## src/rtl/multicycle_control_unit.sv

```systemverilog
// Multi-cycle control FSM for the 16-bit CPU: sequences FETCH/DECODE/EXEC/MEM/WB/BRANCH,
// drives datapath selects and strobes per state, stalls on MemReady and traps illegal opcodes.
module multicycle_control_unit #(
    parameter int OPCODE_W = 3,
    parameter int OP_RTYPE = 0,
    parameter int OP_BEQ   = 1,
    parameter int OP_ADDI  = 3,
    parameter int OP_SLTI  = 4,
    parameter int OP_LW    = 5,
    parameter int OP_SW    = 6,
    parameter int OP_BNE   = 7
) (
    input  logic                Clock,
    input  logic                Reset_n,
    input  logic                Enable,
    input  logic [OPCODE_W-1:0] OPCODE,
    input  logic                MemReady,
    output logic                PCWrite,
    output logic                PCWriteCond,
    output logic                BranchNe,
    output logic                PCSource,
    output logic                IorD,
    output logic                MemRead,
    output logic                MemWrite,
    output logic                IRWrite,
    output logic                RegDst,
    output logic                MemToReg,
    output logic                RegWrite,
    output logic                ALUSrcA,
    output logic [1:0]          ALUSrcB,
    output logic [1:0]          ALUOp,
    output logic                Illegal,
    output logic [2:0]          StateOut
);

    typedef enum logic [2:0] {
        S_FETCH  = 3'd0,
        S_DECODE = 3'd1,
        S_EXEC   = 3'd2,
        S_MEM    = 3'd3,
        S_WB     = 3'd4,
        S_BRANCH = 3'd5,
        S_TRAP   = 3'd6
    } state_t;

    localparam logic [OPCODE_W-1:0] OpR    = OPCODE_W'(OP_RTYPE);
    localparam logic [OPCODE_W-1:0] OpBeq  = OPCODE_W'(OP_BEQ);
    localparam logic [OPCODE_W-1:0] OpAddi = OPCODE_W'(OP_ADDI);
    localparam logic [OPCODE_W-1:0] OpSlti = OPCODE_W'(OP_SLTI);
    localparam logic [OPCODE_W-1:0] OpLw   = OPCODE_W'(OP_LW);
    localparam logic [OPCODE_W-1:0] OpSw   = OPCODE_W'(OP_SW);
    localparam logic [OPCODE_W-1:0] OpBne  = OPCODE_W'(OP_BNE);

    state_t state_q, state_d;
    logic   illegal_q, illegal_d;

    logic isR, isImm, isMem, isBranch;
    assign isR      = (OPCODE == OpR);
    assign isImm    = (OPCODE == OpAddi) || (OPCODE == OpSlti);
    assign isMem    = (OPCODE == OpLw) || (OPCODE == OpSw);
    assign isBranch = (OPCODE == OpBeq) || (OPCODE == OpBne);

    always_ff @(posedge Clock) begin
        if (!Reset_n) begin
            state_q   <= S_FETCH;
            illegal_q <= 1'b0;
        end else begin
            state_q   <= state_d;
            illegal_q <= illegal_d;
        end
    end

    always_comb begin
        state_d     = state_q;
        PCWrite     = 1'b0;
        PCWriteCond = 1'b0;
        BranchNe    = 1'b0;
        PCSource    = 1'b0;
        IorD        = 1'b0;
        MemRead     = 1'b0;
        MemWrite    = 1'b0;
        IRWrite     = 1'b0;
        RegDst      = 1'b0;
        MemToReg    = 1'b0;
        RegWrite    = 1'b0;
        ALUSrcA     = 1'b0;
        ALUSrcB     = 2'b00;
        ALUOp       = 2'b00;

        case (state_q)
            S_FETCH: begin
                MemRead = 1'b1;
                ALUSrcB = 2'b01;
                IRWrite = MemReady;
                PCWrite = MemReady;
                if (MemReady) state_d = S_DECODE;
            end
            S_DECODE: begin
                ALUSrcB = 2'b11;
                if (isBranch)                 state_d = S_BRANCH;
                else if (isR || isImm || isMem) state_d = S_EXEC;
                else                          state_d = S_TRAP;
            end
            S_EXEC: begin
                ALUSrcA = 1'b1;
                if (isR) begin
                    ALUOp   = 2'b10;
                    state_d = S_WB;
                end else if (isImm) begin
                    ALUSrcB = 2'b10;
                    ALUOp   = 2'b11;
                    state_d = S_WB;
                end else if (isMem) begin
                    ALUSrcB = 2'b10;
                    state_d = S_MEM;
                end else begin
                    state_d = S_FETCH;
                end
            end
            S_MEM: begin
                IorD = 1'b1;
                if (OPCODE == OpLw) begin
                    MemRead = 1'b1;
                    if (MemReady) state_d = S_WB;
                end else if (OPCODE == OpSw) begin
                    MemWrite = 1'b1;
                    if (MemReady) state_d = S_FETCH;
                end else begin
                    state_d = S_FETCH;
                end
            end
            S_WB: begin
                RegWrite = 1'b1;
                RegDst   = isR;
                MemToReg = (OPCODE == OpLw);
                state_d  = S_FETCH;
            end
            S_BRANCH: begin
                ALUSrcA     = 1'b1;
                ALUOp       = 2'b01;
                PCWriteCond = 1'b1;
                PCSource    = 1'b1;
                BranchNe    = (OPCODE == OpBne);
                state_d     = S_FETCH;
            end
            S_TRAP: state_d = S_TRAP;
            default: state_d = S_FETCH;
        endcase

        // A stalled or resetting FSM must never issue a write or memory request.
        if (!Enable || !Reset_n) begin
            state_d     = state_q;
            PCWrite     = 1'b0;
            PCWriteCond = 1'b0;
            MemRead     = 1'b0;
            MemWrite    = 1'b0;
            IRWrite     = 1'b0;
            RegWrite    = 1'b0;
        end
        if (!Reset_n) begin
            BranchNe = 1'b0;
            PCSource = 1'b0;
            IorD     = 1'b0;
            RegDst   = 1'b0;
            MemToReg = 1'b0;
            ALUSrcA  = 1'b0;
            ALUSrcB  = 2'b00;
            ALUOp    = 2'b00;
        end
    end

    assign illegal_d = illegal_q || (state_d == S_TRAP);
    assign Illegal   = illegal_q;
    assign StateOut  = state_q;

endmodule
```

## config.mk

```make
export PLATFORM = ihp-sg13g2
export DESIGN_NAME = multicycle_control_unit
export DESIGN_NICKNAME = d
export VERILOG_FILES = /design/src/rtl/multicycle_control_unit.sv
export SDC_FILE = /design/constraint.sdc
export NUM_CORES = 1
export LEC_CHECK = 0
export ABC_AREA = 1
export BUFFER_PORTS_ARGS = -buffer_cell sg13g2_buf_2
export CORE_AREA = 20 20 83 86
export DETAILED_ROUTE_END_ITERATION = 10
export DIE_AREA = 0 0 103 106
export PLACE_DENSITY_LB_ADDON = 0.12
export REMOVE_ABC_BUFFERS = 1
export SLEW_MARGIN = 20
export SYNTH_ARGS = -nofsm -noshare
export SYNTH_HDL_FRONTEND = slang
export SYNTH_SLANG_ARGS = --single-unit
export TNS_END_PERCENT = 1
```

## constraint.sdc

```tcl
create_clock -name Clock -period 2.2 [get_ports Clock]
set_clock_uncertainty 0.2 [all_clocks]
set_input_delay 0.22 -clock Clock [delete_from_list [all_inputs] [get_ports Clock]]
set_output_delay 0.22 -clock Clock [all_outputs]
set_load 0.01 [all_outputs]
```

Yosys cells after proc, flatten, opt, wreduce, memory -nomap -nowiden. Cells that the tools add are included. W data, S select, Z words.

Register bits after elaboration: 4. Bits in latches: 0. RAM bits: 0. Memory bits (read-only): 0. Bits of input ports: 7. Output and inout bits: 20. Word-level logic and storage cells: 72. Memories kept: 0.

Add/subtract/negate cells: 0. Multipliers: 0. Divide/modulo/power cells: 0. $lt $le $gt $ge: 0. Equality and inequality tests: 13. Shifts and indexed selects: 0. Muxes and demuxes: 45. Bitwise operators: 0. Reductions and logical operators: 12.

Operators by type and width (count): $mux W3 (10); $eq A3 B3 Y1 const B (8); $mux W1 (23); $mux W2 (8); $pmux W3 S5 (1); $eq A3 B2 Y1 const B (3); $logic_or A1 B1 Y1 (7); $eq A3 B1 Y1 const B (2); $logic_not A3 Y1 (2); $pmux W2 S3 (1); $pmux W2 S2 (1); $logic_not A1 Y1 (2); $pmux W1 S2 (1); $reduce_or A2 Y1 (1).

Depth between registers and ports, before layout. Gate-level depths: netlist (run 1).

Depth after elaboration: 10. Mapped depth: 11. Gate-level depth less buffers: 11.

Worst setup path after synthesis (run 1). Ideal clock, no wire load.

Kind: register to output. From: reg state_q[2] (netlist: StateOut[2]). To: out BranchNe. Data arrival time: 0.805 ns. Required time: 1.780 ns. Slack: 0.975 ns. Stages on the path, launching flop included: 5. Path buffers: 0. Path through: dfrbpq_1 > inv_8 > nor4_1 > inv_1 > nor2_1.

Longest elaborated chain between the ends: 3.

RTL lines: start: declaration (line 54) `state_t state_q, state_d;`; start signal: assignment (line 68) `state_q <= state_d;`; $eq A3 B3 Y1 (line 90) `case (state_q)`; $mux W1 (line 90); $mux W1 (line 160) `if (!Reset_n) begin`; end: declaration (line 20) `output logic BranchNe,`.

Every way passes these cells.

Final worst setup path (run 1).
From: reg state_q[2] (netlist: StateOut[2]). To: out RegDst.

Longest elaborated chain between the ends: 3.

RTL lines: $eq A3 B3 Y1 (line 90); $mux W1 (line 90); $mux W1 (line 160); end: declaration (line 26) `output logic RegDst,`.

Every way passes these cells.

==> results of run 1 <==
[worst register-to-register path: stages (launching register included)]
cell	delay, ns
dfrbpq_1	0.29
inv_8	0.06
nand3_1	0.18
or2_1	0.17
nand3_1	0.06
nand2_2	0.06
a21oi_2	0.09
nand2_2	0.07
nand2_2	0.03
[metrics by stage]
| stage | total power, mW | cells |
|---|---|---|
| after detailed placement | 0.169 | 115 |
| after CTS | 0.213 | 118 |
| after global routing | 0.225 | 118 |
| after global placement | 0.168 | 115 |
| after floorplan | 0.144 | 89 |
| final | 0.211 | 118 |
[cell usage after synthesis, types with 2 or more instances]
| master | n | area (sq um) |
|---|---|---|
| inv_1 | 10 | 54.4 |
| a21oi_1 | 6 | 54.4 |
| inv_2 | 2 | 14.5 |
| dfrbpq_1 | 4 | 196 |
| nand2_1 | 16 | 116 |
| nand4_1 | 2 | 21.8 |
| nor2_1 | 12 | 87.1 |
| nor3_1 | 2 | 18.1 |
| nand3_1 | 11 | 99.8 |
| nor2_2 | 3 | 32.7 |
| o21ai_1 | 3 | 27.2 |
| nor4_1 | 2 | 21.8 |
| nand2_2 | 5 | 54.4 |
[worst max path at each step]
stage	startpoint	end	slack, ns	cells past startpoint
CTS	StateOut[2]	RegDst	0.70	3
finish	StateOut[2]	RegDst	0.74	3
global placement	Reset_n	BranchNe	0.78	6
floorplan	StateOut[2]	BranchNe	0.97	4
detailed placement	Reset_n	PCWriteCond	0.82	6
global route	StateOut[2]	RegDst	0.61	3
[placed cells by master, fill, tap and decap left out, types with 2 or more instances in the layout]
cell / count
a21oi_1: 6
buf_2: 29
dfrbpq_1: 4
inv_1: 10
inv_2: 2
nand2_1: 16
nand2_2: 5
nand3_1: 11
nand4_1: 2
nor2_1: 12
nor2_2: 3
nor3_1: 2
nor4_1: 2
o21ai_1: 3
tiehi: 4
[power groups by stage]
| stage | Combinational, mW | Clock [mW] | Sequential, mW |
|---|---|---|---|
| final | 0.0583 | 0.0437 | 0.109 |
| after global routing | 0.0656 | 0.0495 | 0.110 |
| after CTS | 0.0586 | 0.0449 | 0.109 |
| after detailed placement | 0.0584 | 0 | 0.110 |
| after global placement | 0.0582 | 0 | 0.110 |
| after floorplan | 0.0333 | 0 | 0.110 |
[per-layer routing]
metal   track usage (%)  vias to the layer above  wire length, microns
Metal5                0                        -                     0
Metal4                0                        0                    46
Metal3             5.86                       10                  1270
Metal2             7.82                      274                  1230
Metal1                -                      342                     -
[flip-flops by register name (all words and copies together), names as in the netlist]
| register | count |
|---|---|
| Illegal | 1 |
| StateOut | 3 |
[layout make-up]
class,instances,area [sq um],area share (%)
Clock buffer,3,27.2,2.31
Timing Repair Buffer,26,236,20.0
Multi-Input combinational cell,68,604,51.2
Sequential cell,4,196,16.6
Inverter,13,87.1,7.38
Tie cell,4,29.0,2.46
[kinds of logic (layout without fill, tap and decap cells)]
logic type,after synthesis,count (layout),synth area share [%]
AOI/OAI and AO/OA,10,10,10.7
DFF,4,4,21.7
and+or+nand+nor,58,58,56.3
buffers and inverters,14,42,10.5
other,1,4,0.805
==> flow_summary.ini, run 1 <==
[clock_network]
clk_latency_ns = 0.13
post_cts_resized = 0
cts-hold-fix-buffers = 0
cts_sinks = 4
cts_inserted_buffers = 3
clock_path_buffers = 2
cts_max_level = 1
cts_setup_buffers = 0
ctsRootBufferMaster = buf_2
cts_tree = done
path_clk_slew_ns = 0.03

[finish]
drive_above_1_share_pct = 36.4
final_util_pct = 31.3
area_delta_synth_final_pct = 30.8
final_nets = 127
fin_area_sq_um = 1180
n_fill_cell = 291
diodes = 0

[setup_path]
slowest_delay_ns = 0.32
start_kind = flip-flop
rr_startpoint = StateOut[2]
critPathCaptureType = primary output
setup.reg_to_reg.worst_slack_ns = 0.89
cp_max_fo = 7
crit_chain = nand4_1, nor4_1, buf_2
arrival_ns = 1.04
r2r-end = Illegal
path_buf_inv = 1
path_class = reg2out
r2r_cells = 8
crit_path_top_delay_cell = dfrbpq_1
cp_data_required_time_ns = 1.78
crit_family = simple AND/OR/NAND/NOR gates

[yosys]
post_synth_inst_count = 87
synth_area_sq_um = 902
yosysUniqueCellTypes = 22
syn_avg_cell_area_sq_um = 10.4
ys_warn_count = 1
ys_seq_area_share_pct = 21.7
synth_top_flop_cell = dfrbpq_1
ys_ff_latch = 4

[place]
placed_area_sq_um = 1150
gp_congestion = 0.502
portBuffers = 26
pre_cts_slack_ns = 0.817
dp_hpwl_microns = 2180

[timing]
max_freq_mhz = 686
drv_fanout = 0
grt_setup_unrepaired = no
hold_slack_ns = 0.0979
maxSlewViolCount = 0
worst_slack_ns = 0.742
fin_crit_sh_pct = 66.3
slew-limit-headroom_pct = 90.5
worst_pin_slew_ns = 0.239
setup_viol = 0
period_minus_slack_ns = 1.46
fin_setup_tns_ns = 0
hold_violations = 0

[global_route]
grt_overflow = 0
grt_pass1_wl_microns = 3940
grt_use_total_pct = 3.35
grt_max_degree = 9
first_global_vias = 656
antenna_found_initial = 0

[power_and_ir_drop]
combinationalPowerShare_pct = 27.6
power.density_nw_per_um2 = 179
p_leak_nw = 162
switching_power_uw = 58.1
swShare_pct = 27.5
internal-power_uw = 153
seq_power_share_pct = 51.7
vdd_ir_drop_max_mv = 0.978
clkPwrFrac_pct = 20.7

[routing]
vias_per_cell = 5.31
drc = 0
drt-initial-drc-count = 23
wl_per_cell_microns = 21.5
routed_wl_microns = 2540
num_vias = 626
firstDrtPassIters = 4
postRouteAntennaNets = 0

[die]
die_w_microns = 103
rows = 16
dieArea_sq_um = 10900
ioPinCount = 27
core_sq_um = 3770
start_util_pct = 23.9
chipHeight_microns = 106
taps = 0

[job]
max_cap_violations = 0

[hold_path]
hold_path.class = reg2reg
min_from = Illegal
holdPathStages = 2
min_to = Illegal

[run_status]
outcome = complete, no violations
Power figures use the tool's default switching activity.
==> inputs of run 2 (changes only) <==
==> constraint.sdc (replaced) <==
create_clock -name Clock -period 1.36 [get_ports Clock]
set_clock_uncertainty 0.2 [all_clocks]
set_input_delay 0.136 -clock Clock [delete_from_list [all_inputs] [get_ports Clock]]
set_output_delay 0.136 -clock Clock [all_outputs]
set_load 0.01 [all_outputs]
==> run 2 against run 1 <==
  * Worst hold slack lost 0.070 ns
  * Global-route usage rose by 0.096 points
  * Wire length rose by 3.0%
  * Combinational power increased by 73%
  * Clock power increased by 61%
  * Worst setup slack worse by 0.65 ns
  * Count of clock-buffer cells in the layout is the same
  * Sequential share of layout area decreased by 0.39 points
  * Total power is 65% higher
  * Utilization rose by 1.3 points
  * Final cell count grew 2.5%
  * Design area up 4.3%
  * Critical endpoint is now MemToReg
  * Largest power group unchanged
==> flow_summary.ini, run 2 (synthesized netlist as in run 1, its figures left out) <==
[die]
core_sq_um = 3770
start_util_pct = 23.9
rows = 16
die_w_microns = 103
chipHeight_microns = 106
dieArea_sq_um = 10900
taps = 0
ioPinCount = 27

[clock_network]
clk_latency_ns = 0.14
clock_path_buffers = 2
cts-hold-fix-buffers = 0
path_clk_slew_ns = 0.03
cts_setup_buffers = 0
cts_max_level = 1
ctsRootBufferMaster = buf_2
cts_inserted_buffers = 3
cts_sinks = 4
cts_tree = done

[finish]
drive_above_1_share_pct = 42.1
final_cell_mix = buf_2 (31), nand2_1 (16), nor2_1 (12)
final_nets = 130
final_common_cell = buf_2
final_util_pct = 32.6
largest_register_ffs = 3
area_delta_synth_final_pct = 36.4
diodes = 0

[global_route]
gr-usage-metal3_pct = 5.60
grt_max_degree = 9
grt_overflow = 0
busiest_layer = Metal2
grt_use_total_pct = 3.45
metal2_usage_pct = 8.64
first_global_vias = 670
antenna_found_initial = 0
grt_pass1_wl_microns = 4070
grtUsagemetal4_pct = 0

[job]
max_cap_violations = 0

[power_and_ir_drop]
p_leak_nw = 160
power.density_nw_per_um2 = 283
vdd_ir_drop_max_mv = 2.87

[timing]
worst_pin_slew_ns = 0.184
worst_slack_ns = 0.0874
fin_setup_tns_ns = 0
maxSlewViolCount = 0
slew-limit-headroom_pct = 92.6
grt_setup_unrepaired = no
max_freq_mhz = 786
hold_violations = 0
period_minus_slack_ns = 1.27
drv_fanout = 0
fin_crit_sh_pct = 93.6
setup_viol = 0

[setup_path]
crit_cells = 6
r2r_cells = 8
arrival_ns = 0.94
crit_path_top_delay_cell = dfrbpq_2
slowest_delay_ns = 0.21
rr_startpoint = StateOut[0]
setup.reg_to_reg.worst_slack_ns = 0.14
crit_top_cell = buf_2
path_class = reg2out
crit_family = buffers and inverters
crit_chain = inv_2, buf_2, nand4_1, buf_2, nor2_1, buf_2
cp_data_required_time_ns = 1.02
r2r-end = Illegal
critPathCaptureType = primary output
path_buf_inv = 4
cp_max_fo = 6
critical_path.startpoint = StateOut[1]
start_kind = flip-flop

[routing]
postRouteAntennaNets = 0
firstDrtPassIters = 4
routed_wl_microns = 2620
drt-initial-drc-count = 44
drc = 0
vias_per_cell = 5.18
wl_per_cell_microns = 21.6
num_vias = 627

[hold_path]
min_from = Reset_n
hold_path.class = in2reg
min_to = StateOut[0]
holdPathStages = 2

[place]
gp_congestion = 0.503
pre_cts_slack_ns = 0.113
portBuffers = 26
dp_hpwl_microns = 2270

[run_status]
outcome = complete, no violations
-- run 2: area by class of cell --
type / count / area [sq um]
fillers: 283 / 2540
inverters: 13 / 90.7
flip-flops and latches: 4 / 200
clock buffers: 3 / 27.2
repair buffers: 29 / 269
multi-input cells: 68 / 615
tie cells: 4 / 29.0
-- run 2: layer usage --
layer | vias up | wire, microns | part of all wire (%)
Metal1 | 347 | - | -
Metal2 | 278 | 1330 | 51
Metal4 | 0 | 9 | 0.34
Metal5 | - | 0 | 0
Metal3 | 2 | 1270 | 49
-- run 2: worst register-to-register path: stages (launching register included) --
cell,delay [ns]
dfrbpq_1,0.23
nand3_1,0.20
nor2b_2,0.09
a21oi_1,0.10
nand3_1,0.06
nand2_2,0.07
nor2_2,0.07
nand2_2,0.05
nand2_2,0.03
-- run 2: worst max-delay path by stage --
stage,endpoint
after floorplan,Illegal
after global placement,Illegal
after detailed placement,BranchNe
after CTS,MemToReg
after global routing,MemToReg
final,MemToReg
-- run 2: through the flow --
| stage | instances | hold WS, ns | cell area (sq um) | power (mW) |
|---|---|---|---|---|
| finish | 121 | 0.0277 | 1230 | 0.348 |
| global route | 121 | 0.0370 | 1230 | 0.367 |
| global placement | 118 | 0.0900 | 1180 | 0.276 |
| CTS | 121 | 0.0255 | 1210 | 0.347 |
| floorplan | 89 | 0.0273 | 916 | 0.233 |
| detailed placement | 118 | 0.0974 | 1180 | 0.276 |
-- run 2: repair_timing --
item	in CTS	in global routing
endpoints found under the setup margin	2	10
resized for setup	1	7
pin swaps	0	1
gates cloned	0	0
-- run 2: power by group --
part           internal, mW  total, mW  switching, mW
registers             0.170      0.177        0.00644
clock network        0.0429     0.0703         0.0272
logic                0.0392      0.101         0.0616
total                 0.252      0.348         0.0953
==> inputs of run 3 (changes only) <==
--- a/config.mk
+++ b/config.mk
@@ -5,7 +5,6 @@
 export SDC_FILE = /design/constraint.sdc
 export NUM_CORES = 1
 export LEC_CHECK = 0
-export ABC_AREA = 1
 export BUFFER_PORTS_ARGS = -buffer_cell sg13g2_buf_2
 export CORE_AREA = 20 20 83 86
 export DETAILED_ROUTE_END_ITERATION = 10
==> run 3 against run 2 <==
  * Maximum frequency fell by 4.1%
  * Design area rose by 25%
  * First-iteration DRC count rose by 80%
  * Final cell count rose by 20%
  * Clock power barely moved
  * Worst setup slack got worse by 0.054 ns
  * Count of clock-buffer cells in the layout did not move
  * Sequential cell count did not move
  * Via count rose by 26%
  * Combinational power rose by 45%
  * Wire length rose by 19%
  * Sequential power barely moved
==> flow_summary.ini, run 3 <==
[finish]
final_common_cell = buf_2
final_cell_mix = buf_2 (30), buf_1 (19), nand2_1 (13)
area_delta_synth_final_pct = 37.6
diodes = 0
drive_above_1_share_pct = 33.1
largest_register_ffs = 3
layout.cells.non_filler = 145
final_util_pct = 40.7
final_nets = 154

[yosys]
post_synth_inst_count = 98
yosysTopAreaCellShare_pct = 17.6
ys_ff_latch = 4
synthTopCellsByCount = nand2_1 (13), nor2_1 (12), inv_1 (8), nor3_1 (8), o21ai_1 (6)
ys_seq_area_share_pct = 17.6
synth_top_area_cell = dfrbpq_1
ys_warn_count = 1
synth_top_flop_cell = dfrbpq_1
yosysUniqueCellTypes = 25
synth_area_sq_um = 1120
syn_avg_cell_area_sq_um = 11.4
synth_most_common_cell = nand2_1
ys_top_cells_by_area = dfrbpq_1 (18%), nand2_1 (8.5%), nor2_1 (7.8%)

[place]
gp_congestion = 0.496
portBuffers = 26
dp_hpwl_microns = 2540
dp.cells = 136

[die]
ioPinCount = 27
rows = 16
die_w_microns = 103
dieArea_sq_um = 10900
start_util_pct = 29.6
taps = 0
core_sq_um = 3770
chipHeight_microns = 106

[clock_network]
cts-hold-fix-buffers = 0
clock_path_buffers = 2
cts_max_level = 1
clk_latency_ns = 0.13
path_clk_slew_ns = 0.03
cts_tree = done
cts_inserted_buffers = 3
cts_sinks = 4
ctsRootBufferMaster = buf_2

[setup_path]
start_kind = flip-flop
cp_max_fo = 8
cp_data_required_time_ns = 1.17
arrival_ns = 1.14
critPathCaptureType = flip-flop
path_class = reg2reg

[global_route]
first_global_vias = 759
grt_pass1_wl_microns = 4620
grt_use_total_pct = 3.81
grt_max_degree = 9
grt_overflow = 0
antenna_found_initial = 0

[routing]
routed_wl_microns = 3100
vias_per_cell = 5.45
drt-initial-drc-count = 79
firstDrtPassIters = 4
num_vias = 790
postRouteAntennaNets = 0
wl_per_cell_microns = 21.4
drc = 0

[job]
max_cap_violations = 0

[hold_path]
hold_path.class = in2reg

[run_status]
outcome = complete, no violations

[power_and_ir_drop]
vdd_ir_drop_max_mv = 0.871
p_leak_nw = 143
power.density_nw_per_um2 = 257

[timing]
slew-limit-headroom_pct = 92.5
maxSlewViolCount = 0
hold_violations = 0
drv_fanout = 0
hold_slack_ns = 0.00744
grt_setup_unrepaired = yes
worst_pin_slew_ns = 0.188
max_freq_mhz = 754
setup_viol = 0
fin_crit_sh_pct = 97.6
period_minus_slack_ns = 1.33
run 3: cell types whose count changed in the layout (fill, tap and decap cells not counted), moves of 4 or more:
cell | previous run | this run
inv_2 | 4 | 0
nand3_1 | 11 | 5
nand2_2 | 5 | 0
buf_1 | 0 | 19
run 3: timing repair:
| action | in CTS | in global routing |
|---|---|---|
| gates cloned | 0 | 0 |
| setup buffers | 0 | 6 |
| gates resized for setup | 2 | 13 |
| endpoints found under the setup margin | 3 | 14 |
| pin swaps | 0 | 4 |
run 3: final timing paths:
path / startpoint / to / slack [ns] / depth (start not counted)
min reg2reg: Illegal / Illegal / 0.09 / 2
max reg2reg: StateOut[1] / Illegal / 0.03 / 7
max: StateOut[1] / Illegal / 0.03 / 7
min: Reset_n / Illegal / 0.007 / 3
run 3: layout make-up:
class	instances	area, sq um
Fill cell	267	2240
Multi-Input combinational cell	78	809
Timing Repair Buffer	47	406
Sequential cell	4	201
Inverter	9	61.7
Tie cell	4	29.0
Clock buffer	3	27.2
run 3: routing by layer:
layer | vias to the layer above | track usage [%] | wire length (microns)
Metal1 | 426 | - | -
Metal2 | 348 | 10.7 | 1810
Metal3 | 16 | 5.40 | 1240
Metal4 | 0 | 0 | 55
Metal5 | - | 0 | 0
run 3: cell families (layout without fill, tap and decap cells):
group / after synthesis / count (layout) / share of synthesized area [%]
AO/OA/AOI/OAI: 16 / 16 / 14.5
XOR/XNOR: 3 / 3 / 3.90
buffers and inverters: 15 / 59 / 14.1
flip-flops: 4 / 4 / 17.6
multiplexers: 3 / 3 / 4.88
other: 1 / 4 / 0.650
AND/OR/NAND/NOR: 56 / 56 / 44.4
run 3: stage by stage:
step                      instance area (sq um)  setup slack [ns]  power, mW  setup TNS (ns)
after floorplan                            1040            0.0552      0.248               0
after global placement                     1390            0.0260      0.308               0
after detailed placement                   1390           0.00899      0.307               0
after CTS                                  1420           0.00104      0.379               0
after global routing                       1530           -0.0465      0.418         -0.0743
final                                      1530            0.0330      0.395               0
run 3: power breakdown:
part	internal (mW)	total (mW)	switching [mW]
clock	0.0429	0.0706	0.0275
combinational	0.0648	0.146	0.0807
sequential	0.171	0.178	0.00702
total	0.279	0.395	0.115
run 3: critical path, cell delays in order (launching register included):
cell      delay, ns
dfrbpq_2       0.21
nor2b_2        0.22
a21oi_2        0.11
buf_1          0.09
o21ai_1        0.05
nor4_2         0.07
or4_1          0.17
o21ai_1        0.08
